$ cat src/rtl/uart_word_receiver.sv
// 8N1 UART receiver that packs every four good bytes into a little-endian word.
// Words are queued in a small FIFO and handed out one per request.
module uart_word_receiver #(
    parameter int CLK_PER_HALF_BIT = 434,
    parameter int IBUF_SIZE_WIDTH  = 4
) (
    input  logic        clk,
    input  logic        rst,
    input  logic        rxd,
    input  logic        recv_enable,
    output logic [31:0] recv_data,
    output logic        recv_ready,
    output logic        overflow,
    output logic        frame_err
);

    localparam int TW    = $clog2(2 * CLK_PER_HALF_BIT);
    localparam int AW    = IBUF_SIZE_WIDTH;
    localparam int DEPTH = 2 ** IBUF_SIZE_WIDTH;

    localparam logic [TW-1:0] HALF_LOAD = TW'(CLK_PER_HALF_BIT - 1);
    localparam logic [TW-1:0] BIT_LOAD  = TW'(2 * CLK_PER_HALF_BIT - 1);
    localparam logic [TW-1:0] TIMER_ONE = TW'(1);
    localparam logic [AW:0]   PTR_ONE   = (AW+1)'(1);

    localparam logic [1:0] S_IDLE  = 2'd0;
    localparam logic [1:0] S_START = 2'd1;
    localparam logic [1:0] S_DATA  = 2'd2;
    localparam logic [1:0] S_STOP  = 2'd3;

    logic          rxd_m;
    logic          rxd_s;
    logic [1:0]    state;
    logic [TW-1:0] timer;
    logic          expired;
    logic [2:0]    bit_idx;
    logic [7:0]    shift;
    logic          byte_valid;
    logic [7:0]    byte_q;

    logic [1:0]    bc;
    logic [23:0]   word_lo;
    logic [31:0]   mem [DEPTH];
    logic [AW:0]   wptr;
    logic [AW:0]   rptr;
    logic          empty;
    logic          full;
    logic          word_done;
    logic          push;
    logic          pop;
    logic          pending;

    always_ff @(posedge clk) begin
        if (rst) begin
            rxd_m <= 1'b1;
            rxd_s <= 1'b1;
        end else begin
            rxd_m <= rxd;
            rxd_s <= rxd_m;
        end
    end

    assign expired = (timer == '0);

    // Bit-timing FSM: samples land mid-bit because START waits half a bit first.
    always_ff @(posedge clk) begin
        if (rst) begin
            state      <= S_IDLE;
            timer      <= '0;
            bit_idx    <= '0;
            shift      <= '0;
            byte_valid <= 1'b0;
            byte_q     <= '0;
            frame_err  <= 1'b0;
        end else begin
            byte_valid <= 1'b0;
            case (state)
                S_IDLE: begin
                    if (!rxd_s) begin
                        state <= S_START;
                        timer <= HALF_LOAD;
                    end
                end
                S_START: begin
                    if (expired) begin
                        if (!rxd_s) begin
                            state   <= S_DATA;
                            timer   <= BIT_LOAD;
                            bit_idx <= '0;
                        end else begin
                            state <= S_IDLE;
                        end
                    end else begin
                        timer <= timer - TIMER_ONE;
                    end
                end
                S_DATA: begin
                    if (expired) begin
                        shift[bit_idx] <= rxd_s;
                        timer          <= BIT_LOAD;
                        if (bit_idx == 3'd7)
                            state <= S_STOP;
                        else
                            bit_idx <= bit_idx + 3'd1;
                    end else begin
                        timer <= timer - TIMER_ONE;
                    end
                end
                S_STOP: begin
                    if (expired) begin
                        state <= S_IDLE;
                        if (rxd_s) begin
                            byte_valid <= 1'b1;
                            byte_q     <= shift;
                        end else begin
                            frame_err <= 1'b1;
                        end
                    end else begin
                        timer <= timer - TIMER_ONE;
                    end
                end
                default: state <= S_IDLE;
            endcase
        end
    end

    assign empty     = (wptr == rptr);
    assign full      = (wptr[AW-1:0] == rptr[AW-1:0]) && (wptr[AW] != rptr[AW]);
    assign word_done = byte_valid && (bc == 2'd3);
    assign push      = word_done && !full;
    assign pop       = pending && !empty;

    always_ff @(posedge clk) begin
        if (push)
            mem[wptr[AW-1:0]] <= {byte_q, word_lo};
    end

    // A dropped word still wraps bc so the next word starts cleanly at byte 0.
    always_ff @(posedge clk) begin
        if (rst) begin
            bc         <= '0;
            word_lo    <= '0;
            wptr       <= '0;
            rptr       <= '0;
            overflow   <= 1'b0;
            pending    <= 1'b0;
            recv_ready <= 1'b1;
            recv_data  <= '0;
        end else begin
            if (byte_valid) begin
                if (bc == 2'd3) begin
                    bc <= '0;
                    if (full)
                        overflow <= 1'b1;
                end else begin
                    case (bc)
                        2'd0:    word_lo[7:0]   <= byte_q;
                        2'd1:    word_lo[15:8]  <= byte_q;
                        default: word_lo[23:16] <= byte_q;
                    endcase
                    bc <= bc + 2'd1;
                end
            end

            if (push)
                wptr <= wptr + PTR_ONE;

            if (pop) begin
                recv_data <= mem[rptr[AW-1:0]];
                rptr      <= rptr + PTR_ONE;
            end

            if (!pending) begin
                if (recv_enable) begin
                    pending    <= 1'b1;
                    recv_ready <= 1'b0;
                end
            end else if (!empty) begin
                pending    <= 1'b0;
                recv_ready <= 1'b1;
            end
        end
    end

endmodule
$ cat config.mk
export PLATFORM = asap7
export DESIGN_NAME = uart_word_receiver
export DESIGN_NICKNAME = d
export VERILOG_FILES = /design/src/rtl/uart_word_receiver.sv
export SDC_FILE = /design/constraint.sdc
export NUM_CORES = 1
export LEC_CHECK = 0
export BUFFER_PORTS_ARGS = -buffer_cell BUFx4_ASAP7_75t_R
export CORE_MARGIN = 1
export CORE_UTILIZATION = 35
export CORNER = TC
export DETAILED_ROUTE_END_ITERATION = 8
export SYNTH_ARGS = -nofsm -noshare
export SYNTH_HDL_FRONTEND = slang
export SYNTH_SLANG_ARGS = --single-unit
$ cat constraint.sdc
# times in ps, capacitances in fF
create_clock -name clk -period 540 [get_ports clk]
set_input_delay 27 -clock clk [delete_from_list [all_inputs] [get_ports clk]]
set_output_delay 27 -clock clk [all_outputs]
set_load 1 [all_outputs]
# Yosys cells after proc, flatten, opt, wreduce, memory -nomap -nowiden
# Memory sizes are Yosys's and may differ from the RTL's. A register that Yosys moved wholly into a read port is not among the register bits.
# Cells that the tools add are included.
totals:
  wordCells: 106
  output_inout_bits: 35
  memories: 1
  regBits: 74
  input_bits: 4
  mem_bits_rw: 512
memory_table:
  columns: ["memory", "words", "word_bits", "rd", "rd_clocked_by_memory_dff", "write_ports", "line_no", "text"]
  rows:
  - ["mem", 16, 32, 1, 1, 1, "43", "logic [31:0] mem [DEPTH];"]
classes:
  mux: 31
  reduce_logical: 25
  add_sub_neg: 5
  eq_ne: 19
  n_bitwise: 5
  order_cmp: 2
op_table:
  columns: ["cell", "count"]
  rows:
  - ["10-bit 2-to-1 mux", 5]
  - ["10-bit one-hot mux with 4 select lines", 1]
  - ["3-bit AND reduction", 7]
  - ["2-bit inequality test, second input constant", 9]
  - ["2-bit 2-to-1 mux", 7]
  - ["3-bit 2-to-1 mux", 4]
  - ["5-bit by 1-bit adder with 5-bit output, second input constant", 2]
  - ["10-bit logical NOT", 1]
  - ["1-bit 2-to-1 mux", 10]
  - ["5-bit AND reduction", 2]
  - ["10-bit by 1-bit subtractor with 10-bit output, second input constant", 1]
  - ["8-bit bitwise mux", 1]
  - ["2-bit one-hot mux with 4 select lines", 1]
  - ["2-bit equality test, second input constant", 3]
  - ["3-bit one-hot mux with 2 select lines", 1]
  - ["5-bit equality test", 1]
  - ["1-bit logical AND", 5]
  - ["1-bit inverter", 5]
  - ["2-bit by 1-bit equality test with 1-bit output, second input constant", 2]
  - ["4-bit equality test", 1]
  - ["2-bit logical NOT", 2]
  - ["3-bit by 4-bit less-than comparator with 1-bit output, second input constant", 1]
  - ["2-bit AND reduction", 2]
  - ["2-bit nonzero test", 2]
  - ["10 further kinds", 11]

# Logic depth before layout (Yosys ltp)
# Gate-level depths: netlist of the first run.
logic_depth:
  depth_word: 6
  depth_mapped: 10

# Least setup slack after synthesis of the first run
# OpenSTA, ideal clock, no wires.
synth_timing:
  path_kind: "reg-to-reg"
  startpoint: "register wptr[0]"
  endpoint: "memory mem[9][27]"
  arrival_ps: 294.4
  stages_incl_launch_ff: 10
  setup_slack_ps: 224.7
  n_path_buf: 4
  period_less_slack_ps: 315.3
  cell_sequence: "DFFHQNx1 BUFx4f XOR2x2 OR5x1 BUFx6f BUFx6f AND5x2 BUFx6f AND2x4 AOI21x1"
synth_via:
  elab_chain_len: 6
synth_lines:
  columns: ["element", "line_no", "text"]
  rows:
  - ["start, declared", "44", "logic [AW:0] wptr;"]
  - ["start signal, assigned", "166", "wptr <= wptr + PTR_ONE;"]
  - ["4-bit equality test", "128", "assign full = (wptr[AW-1:0] == rptr[AW-1:0]) && (wptr[AW] != rptr[AW]);"]
  - ["1-bit logical AND", "128", null]
  - ["1-bit logical NOT", "130", "assign push = word_done && !full;"]
  - ["1-bit logical AND", "130", null]
  - ["1-bit 2-to-1 mux", "134", "if (push)"]
  - ["1-bit 2-to-1 mux (implied by the code)", "135", "mem[wptr[AW-1:0]] <= {byte_q, word_lo};"]
  - ["end, declared", "43", null]
# Parallel ways exist; a longest one is shown, timed or not.

# Final worst setup path of the first run
layout_timing:
  startpoint: "register rptr[0]"
  endpoint: "memory mem[6][4]"
layout_via:
  elab_chain_len: 6
layout_lines:
  columns: ["element", "line_no", "text"]
  rows:
  - ["start, declared", "45", "logic [AW:0] rptr;"]
  - ["start signal, assigned", "170", "rptr <= rptr + PTR_ONE;"]
  - ["4-bit equality test", "128", null]
  - ["1-bit logical AND", "128", null]
  - ["1-bit logical NOT", "130", null]
  - ["1-bit logical AND", "130", null]
  - ["1-bit 2-to-1 mux", "134", null]
  - ["1-bit 2-to-1 mux (implied by the code)", "135", null]
# Every way passes these cells.

==> run metrics, run 1 <==
YS warnings 1; vias in the first global route 23180; post-CTS sizing 0; Final Cycle Share 0.8120; Synth cell types 36; WL per Instance 2.836 um; clk slew on worst S/H paths 18 ps; Max stage delay on crit path 101 ps; DRC Markers 0; area of the core 1198 sq um; final setup fails 0; CTS tree built; final wirelength 9640 um; placer congestion estimate 0.5538; Hold Path Class in -> reg; Slew Limit Fails 34; row count 128; hold depth 5; Min Hold Slack 12.72 ps; H-tree Lvls 2; number of diodes 0; Setup WS post-layout 101.5 ps; post-synth top area share 0.4268; clk buf depth 3; highest-delay cell along the critical path OR5x1; via count 27250; Setup crit end kind register; Mapped Nets 3209; Max VDD drop 2.260 mV; synthesized area per cell 0.1317 sq um; R2R setup slack 102 ps; share of layout cells above drive strength 1 0.3486; Tot Pwr 2.469 mW; gr ovfl total 0; crit-path leading delay family simple AND/OR/NAND/NOR gates; initial DRC count 482; Buf/Inv on CP 1; Worst R2R Path Depth 6; switch share 0.2079; Max FO, Critical Path 20; worst path required time 614 ps; top routing layer in use M5; Setup TNS 0 ps; die width 36.73 um; die area 1349 sq um; Starting Density 0.3524; status finished, violations left; Fmax achieved 2281 MHz; area growth from synthesis to final layout 3.094%; Tot GR Track Use 0.08353; top area cells in the synthesized netlist DFFHQNx1 (43%), NAND2x1 (10%), AOI21x1 (9.8%); Arrival @ worst endpoint 512 ps; Hold Crit Start rxd; crit path time final 438.5 ps; via density per instance 8.018; Worst Hold Path EP rxd_m; Reg power frac 0.552; postcts setup bufs 0; dpl ws 115.2 ps; Tightest Pin Transition 346.4 ps; fin nets 3057; Post-Syn Instances 3205; M2 wire length 4265 um; RSZ-0062 raised after global routing no; DP Wirelength 5720 um; pwr dens 5671 nW/um^2; I/O pins 39; antenna-violating nets left 0; Hold Fails Final Rpt 0; Clock Sinks 618; Synth Cell Area 422.3 sq um; Logic pwr share 0.015; Reg-to-Reg End mem[6][4]; Critical Path Start Type register; static leakage 492.3 nW; maxcap violations 0; Int Power 1.955 mW; switching power 0.5132 mW; clock root buffer BUFx8; TritonRoute pass-1 iters 4; M3 wire length 4592 um; Rel. slew slack -0.08240; post-synth top area cell DFFHQNx1; M4 WL 663 um; Port Buffers 38; flops & latches, synth 618; Critical Path, Cell by Cell XOR2x2 > OR5x1 > AND5x1 > BUFx6f > AND2x2 > AOI21x1; number of CTS-inserted buffers 36; sequential area share after synthesis 0.4268; die height 36.73 um; worst setup path category reg -> reg; Setup crit start rptr[0]; r2r startpoint rptr[0]; clock network fraction of total power 0.434; clk_skew 9.679 ps; largest net degree at the start of global routing 158; worst-skew pair later-pin latency 95 ps; first-pass GRT wire length 14070 um; failing checks max-slew violations
[layout make-up]
type                            instances  area [sq um]
Multi-Input combinational cell       2039         207.3
Fill cell                            5535         762.8
Sequential cell                       618         180.3
Timing Repair Buffer                  112         12.07
Tap cell                              321         9.360
Clock inverter                          5        0.4374
Inverter                              246         10.83
Clock buffer                           58         14.99
[worst max-delay path by stage]
stage / endpoint / slack [ps] / cells past startpoint
after floorplan: mem[9][27] / 225 / 9
after global placement: mem[6][4] / 122 / 6
after detailed placement: mem[6][2] / 115 / 6
after CTS: mem[6][5] / 110 / 6
after global routing: recv_data[20] / 88 / 7
final: mem[6][4] / 102 / 6
[cells in the mapped netlist]
library cell and number:
AND2x2 405, AND2x4 4, AND3x1 29, AND4x1 9, AND5x1 7, AND5x2 1, AO21x1 66, AO22x1 1
AO31x2 1, AO32x1 28, AO33x2 14, AOI211x1 4, AOI21x1 354, AOI221x1 25, AOI22x1 1, BUFx2 236
BUFx3 42, BUFx4f 15, BUFx6f 9, DFFHQNx1 618, INVx1 246, NAND2x1 481, NAND2x2 1, NAND3x1 2
NOR2x1 8, NOR3x1 1, OA211x2 241, OA21x2 192, OA31x2 7, OAI21x1 7, OR2x2 7, OR3x1 112
OR4x1 10, OR5x1 4, XNOR2x2 9, XOR2x2 8
[registers in the layout (all words and copies together), names as in the netlist]
register / count
rxd_s: 1
rptr: 5
recv_data: 32
wptr: 5
rxd_m: 1
byte_valid: 1
recv_ready: 1
bit_idx: 3
byte_q: 8
shift: 8
bc: 2
state: 2
mem: 512
timer: 10
pending: 1
frame_err: 1
word_lo: 24
overflow: 1
[routing by layer]
layer | vias to the layer above | GRT usage
M4 | 103 | 0.01188
M3 | 1217 | 0.1668
M5 | 0 | 0.009075
M2 | 15590 | 0.2172
M1 | 10350 | -
M7 | - | 0
M6 | 0 | 0
[what timing repair did]
item,4_1_cts,5_1_grt
endpoints found under the hold margin,23,0
setup endpoints to repair,0,0
hold buffers,10,0
[through the flow]
stage | utilization | instances | cell area, sq um
6_report | 0.3633 | 3399 | 435.3
5_1_grt | 0.3633 | 3399 | 435.3
4_1_cts | 0.3626 | 3397 | 434.4
3_5_place_dp | 0.3491 | 3324 | 418.3
3_3_place_gp | 0.3491 | 3324 | 418.3
2_1_floorplan | - | 3205 | 422.3
[worst reg2reg max path: cells and delay by family, from the launching register on]
family	cells	stage delay, ps
simple gates	3	232
compound gates	1	12
buf+inv	1	48
xor+xnor	1	37
flops	1	88
[cells in the final DEF (no fill, tap or decap), types with 8 or more instances in the layout]
master / synthesis / routed
AND2x2: 405 / 405
AND3x1: 29 / 29
AND4x1: 9 / 9
AO21x1: 66 / 66
AO32x1: 28 / 28
AO33x2: 14 / 14
AOI21x1: 354 / 354
AOI221x1: 25 / 25
BUFx16f: 0 / 32
BUFx2: 236 / 12
BUFx3: 42 / 43
BUFx4: 0 / 38
BUFx4f: 15 / 10
BUFx6f: 9 / 18
DFFHQNx1: 618 / 614
INVx1: 246 / 242
NAND2x1: 481 / 481
NOR2x1: 8 / 8
OA211x2: 241 / 241
OA21x2: 192 / 192
OR3x1: 112 / 112
OR4x1: 10 / 10
XNOR2x2: 9 / 9
XOR2x2: 8 / 8
[kinds of logic after synthesis]
group / count (synthesis) / synth area share
compound gates: 941 / 0.2575
xor+xnor: 17 / 0.006457
buf+inv: 548 / 0.08218
flops: 618 / 0.4268
simple gates: 1081 / 0.2271
[power by group through the flow]
stage	Combinational, mW	Clock (mW)	Sequential (mW)
after detailed placement	0.0345	0	1.41
final	0.0362	1.07	1.36
after floorplan	0.0319	0	1.41
after global routing	0.0379	1.11	1.36
after CTS	0.0359	1.08	1.36
after global placement	0.0346	0	1.41
No activity file was read; power rests on OpenSTA's default activity.
==> run 2, diff against run 1 <==
clock period = 420 ps   (was 540 ps; I/O delays follow)
==> run 2 against run 1 <==
Compared with the run above: the run now ends clean; die area did not move; sequential share of layout area fell by 0.29 points; via count fell by 0.20%; sequential power rose by 29%; first-iteration DRC count rose by 5.0%; clock-buffer cell count fell by 1; largest power group unchanged.
==> run metrics, run 2 (synthesis gave the netlist of run 1 again) <==
status completed; Layout Utilization 0.3659 (+0.002555); M4 WL 686 um (+3.5%); clk buf depth 3 (unchanged); highest-delay cell along the critical path DFFHQNx3; via density per instance 7.939 (-0.99%); crit path time final 412.0 ps (-26.46 ps); Critical Path Start Type register; Hold Crit Start rst; WL per Instance 2.891 um (+1.9%); number of CTS-inserted buffers 36 (unchanged); Clock Sinks 618 (unchanged); Final Cycle Share 0.9810 (+0.1690); fin nets 3083 (+0.85%); number of diodes 0 (unchanged); Critical Path, Cell by Cell BUFx6f > BUFx10 > OA211x2 > OR3x1 > AO32x1 > OA211x2; clock root buffer BUFx8; R2R setup slack 8 ps (-94 ps); cts hold-fix bufs 11 (+1); M3 wire length 4912 um (+7.0%); clk slew on worst S/H paths 16 ps (-3 ps); Arrival @ worst endpoint 494 ps (-18 ps); Setup crit end kind register; Tot GR Track Use 0.08638 (+0.002852); Hold Fails Final Rpt 0 (unchanged); final wirelength 9903 um (+2.7%); r2r startpoint rptr[0]; hold depth 5 (unchanged); H-tree Lvls 2 (unchanged); post-CTS sizing 0 (unchanged); first-pass GRT wire length 14490 um (+3.0%); area of the core 1198 sq um (unchanged); Starting Density 0.3524 (unchanged); Slew Limit Fails 0 (-100%); area growth from synthesis to final layout 3.819%; row count 128 (unchanged); I/O pins 39 (unchanged); die width 36.73 um (unchanged); Int Power 2.543 mW (+30%); static leakage 497.5 nW (+1.1%); M2 wire length 4198 um (-1.6%); clk_skew 9.288 ps (-0.3905 ps); postcts setup bufs 0 (unchanged); switch share 0.2106 (+0.002673); DP Wirelength 5945 um (+3.9%); commonest non-fill, non-tap cells in the layout DFFHQNx1 (614), NAND2x1 (481), AND2x2 (405); largest net degree at the start of global routing 106 (-33%); worst-skew pair later-pin latency 95 ps (about the same); Rel. slew slack 0.2174 (+0.2998); CTS tree built; Tot Pwr 3.222 mW (+31%); DRC Markers 0 (unchanged); die height 36.73 um (unchanged); Reg-to-Reg End recv_data[31]; max FFs per register 512 (unchanged); Hold Path Class in -> reg; via count 27200 (-0.20%); clock network fraction of total power 0.443 (+0.009); share of layout cells above drive strength 1 0.3543 (+0.005664); most frequent cell on the critical path OA211x2; pwr dens 7350 nW/um^2 (+30%); Max stage delay on crit path 72 ps (-29 ps); crit-path leading delay family compound AO/OA/AOI/OAI gates; dpl cells 3351 (+0.81%); Tightest Pin Transition 250.4 ps (-95.93 ps); TritonRoute pass-1 iters 5 (+1); Fmax achieved 2427 MHz (+6.4%); placer congestion estimate 0.5520 (-0.33%); most common cell after layout, fill and taps aside DFFHQNx1; Max VDD drop 2.807 mV (+24%); Port Buffers 38 (unchanged); Buf/Inv on CP 2 (+1); Worst R2R Path Depth 6 (unchanged); final setup fails 0 (unchanged); switching power 0.6785 mW (+32%); Worst Hold Path EP bc[1]; RSZ-0062 raised after global routing no; antenna-violating nets left 0 (unchanged); maxcap violations 0 (unchanged); gr ovfl total 0 (unchanged); worst setup path category reg -> reg; Logic pwr share 0.014 (about the same); worst path required time 502 ps (-112 ps); Setup TNS 0 ps (unchanged); die area 1349 sq um (unchanged); initial DRC count 506 (+5.0%); Min Hold Slack 9.937 ps (-2.779 ps); Max FO, Critical Path 91 (+360%); vias in the first global route 23850 (+2.9%); Finished Layout Cells 3426 (+0.79%); Reg power frac 0.543 (-0.009)
-- run 2: cell types whose count changed in the layout (fill, tap and decap cells not counted), sizes merged --
cell	before	now
CKINVDC	0	2
BUF	170	195
-- run 2: power by group through the flow --
stage	sequential, mW	clock, mW	combinational (mW)
after global placement	1.81	0	0.0447
after detailed placement	1.81	0	0.0447
final	1.75	1.43	0.0465
after global routing	1.75	1.48	0.0492
after CTS	1.75	1.44	0.0466
after floorplan	1.81	0	0.0409
-- run 2: tightest hold or removal path, stage by stage --
cell	delay (ps)
BUFx2	13
BUFx2	16
BUFx4	33
OR3x1	21
INVx1	6
-- run 2: per-layer routing --
metal / global-route usage / up-vias / share of wire
M1: - / 10400 / -
M2: 0.2137 / 15530 / 0.42
M3: 0.1814 / 1174 / 0.50
M4: 0.01355 / 91 / 0.069
M5: 0.008338 / 0 / 0.011
M6: 0 / 0 / 0
M7: 0 / - / 0
-- run 2: worst max path at each step --
stage / start / to / cells after the start
6_report: rptr[0] / recv_data[31] / 6
5_1_grt: rptr[0] / recv_data[8] / 7
4_1_cts: rptr[0] / recv_data[28] / 7
3_5_place_dp: rptr[0] / recv_data[18] / 7
3_3_place_gp: rptr[0] / recv_data[18] / 7
2_1_floorplan: wptr[0] / mem[9][27] / 9
-- run 2: layout make-up --
type | count | area (sq um)
tap | 321 | 9.360
inverter | 246 | 10.83
clock inverter | 7 | 1.152
multi-input combinational | 2039 | 207.3
fill | 5545 | 759.7
sequential | 618 | 180.3
clock buffer | 57 | 15.37
timing repair buffer | 138 | 14.04
-- run 2: metrics by stage --
stage	worst slack (ps)	instance area [sq um]
6_report	7.990	438.4
3_5_place_dp	49.65	421.1
2_1_floorplan	104.7	422.3
5_1_grt	22.46	438.4
3_3_place_gp	50.87	421.1
4_1_cts	44.55	438.4
==> run 3, diff against run 2 <==
CAP_MARGIN = 20   (was default)
CTS_BUF_LIST = BUFx4_ASAP7_75t_R   (was default)
==> run 3 against run 2 <==
Compared with the run above: via count is 1.8% higher; utilization is 0.11 points higher; fmax up 3.3%; die area unchanged; final area rose by 0.31%; register-to-register slack better by 13 ps; first-iteration DRC count shrank 19%; global-route usage is 0.16 points higher; worst setup slack improved by 13 ps; clock power fell by 7%; hold slack got worse by 2.0 ps; clock-buffer cell count rose by 100; largest power group unchanged.
==> run metrics, run 3 (synthesis gave the netlist of run 1 again) <==
vias in the first global route 24420 (+2.4%); Rel. slew slack 0.2820 (+0.06462); Tightest Pin Transition 229.8 ps (-20.68 ps); gr ovfl total 0 (unchanged); Clock Sinks 618 (unchanged); R2R setup slack 21 ps (+13 ps); DRC Markers 0 (unchanged); M4 WL 771 um (+12%); final setup fails 0 (unchanged); clock network fraction of total power 0.426 (-0.017); die height 36.73 um (unchanged); via count 27690 (+1.8%); worst path required time 517 ps (+15 ps); M3 wire length 4889 um (-0.47%); Post-DP Area 421.1 sq um (unchanged); crit path time final 398.7 ps (-13.27 ps); Hold Path Class in -> reg; fin area 439.7 sq um (+0.31%); Fmax achieved 2508 MHz (+3.3%); Final Cycle Share 0.9494 (-0.03160); max FFs per register 512 (unchanged); Worst R2R Path Depth 7 (+1); Layout Utilization 0.3670 (+0.001144); M2 wire length 4221 um (+0.55%); Setup crit end kind register; switching power 0.6909 mW (+1.8%); I/O pins 39 (unchanged); row count 128 (unchanged); switch share 0.2209 (+0.01031); largest net degree at the start of global routing 106 (unchanged); Tot GR Track Use 0.08803 (+0.001648); most common cell after layout, fill and taps aside DFFHQNx1; Critical Path, Cell by Cell BUFx6f > BUFx10 > AND2x2 > AO21x1 > AOI221x1 > AO32x1 > OA211x2; maxcap violations 0 (unchanged); die width 36.73 um (unchanged); area growth from synthesis to final layout 4.144%; CTS tree built; Port Buffers 38 (unchanged); Arrival @ worst endpoint 496 ps (+2 ps); area of the core 1198 sq um (unchanged); Fillers 5645 (+1.8%); worst setup path category reg -> reg; Int Power 2.437 mW (-4.2%); number of CTS-inserted buffers 109 (+200%); crit-path leading delay family compound AO/OA/AOI/OAI gates; worst-skew pair later-pin latency 117 ps (+22 ps); final wirelength 10030 um (+1.3%); area of the multi-input gates 207.3 sq um (unchanged); Max stage delay on crit path 73 ps (about the same); DP Wirelength 5945 um (unchanged); first-pass GRT wire length 14710 um (+1.5%); Reg-to-Reg End recv_data[20]; placer congestion estimate 0.5520 (unchanged); Max VDD drop 1.976 mV (-30%); highest-delay cell along the critical path DFFHQNx3; Slew Limit Fails 0 (unchanged); TritonRoute pass-1 iters 4 (-1); fin nets 3159 (+2.5%); Register Area 180.3 sq um (unchanged); number of diodes 0 (unchanged); antenna-violating nets left 0 (unchanged); Logic pwr share 0.015 (about the same); share of layout cells above drive strength 1 0.3791 (+0.02480); clk buf depth 3 (unchanged); pwr dens 7113 nW/um^2 (-3.2%); clk slew on worst S/H paths 18 ps (+2 ps); post-CTS sizing 0 (unchanged); initial DRC count 412 (-19%); Setup TNS 0 ps (unchanged); H-tree Lvls 3 (+1); clock root buffer BUFx4; r2r startpoint rptr[0]; Hold Fails Final Rpt 0 (unchanged); Reg power frac 0.559 (+0.016); via density per instance 7.799 (-1.8%); Starting Density 0.3524 (unchanged); Critical Path End recv_data[20]; RSZ-0062 raised after global routing no; Buf/Inv on CP 2 (unchanged); WP depth 7 (+1); status completed; commonest non-fill, non-tap cells in the layout DFFHQNx1 (614), NAND2x1 (481), AND2x2 (405); clk_skew 10.62 ps (+1.332 ps); die area 1349 sq um (unchanged); Setup crit start rptr[0]; static leakage 493.2 nW (-0.87%); Critical Path Start Type register; WL per Instance 2.826 um (-2.2%); Max FO, Critical Path 91 (unchanged)
run 3: through the flow:
stage                     std cells  hold slack, ps  total power [mW]  setup WS (ps)
final                          3550           7.964             3.128          21.26
after global routing           3550           3.063             3.208          25.07
after CTS                      3550           6.287             3.142          46.37
after detailed placement       3351           46.79             1.855          49.65
after global placement         3351           46.61             1.855          50.87
after floorplan                3205           31.12             1.849          104.7
run 3: cell type report:
cell class	count	share of cell area
multi-input combinational	2039	0.4715
clock inverter	28	0.003747
clock buffer	157	0.03644
tap	321	0.02129
inverter	246	0.02463
timing repair buffer	141	0.03243
sequential	618	0.4100
run 3: routing by layer:
| layer | part of all wire | GRT usage |
|---|---|---|
| M7 | 0 | 0 |
| M6 | 0 | 0 |
| M5 | 0.015 | 0.01367 |
| M4 | 0.077 | 0.01771 |
| M3 | 0.49 | 0.1805 |
| M2 | 0.42 | 0.2149 |
run 3: repair_timing:
| action | CTS | global route |
|---|---|---|
| hold buffers | 14 | 0 |
| setup buffers | 0 | 0 |
| hold endpoints to repair | 24 | 0 |
run 3: power by group through the flow:
stage / sequential, mW / clock [mW] / combinational, mW
6_report: 1.75 / 1.33 / 0.0472
2_1_floorplan: 1.81 / 0 / 0.0409
4_1_cts: 1.75 / 1.35 / 0.0472
3_5_place_dp: 1.81 / 0 / 0.0447
3_3_place_gp: 1.81 / 0 / 0.0447
5_1_grt: 1.74 / 1.41 / 0.0499
run 3: worst min-delay path by stage:
stage                     start      end  slack, ps  cells after the start
global placement          rxd_m    rxd_s         47                      1
finish                      rst    rxd_s          8                      6
detailed placement        rxd_m    rxd_s         47                      1
global route        recv_enable  pending          3                      6
CTS                 recv_enable  pending          6                      6
floorplan                   rxd    rxd_m         31                      1
run 3: worst min-delay path, stage by stage:
cell and delay, ps:
BUFx2 15, BUFx2 17, BUFx4 26, INVx2 8, BUFx6f 32, NAND2x1 16
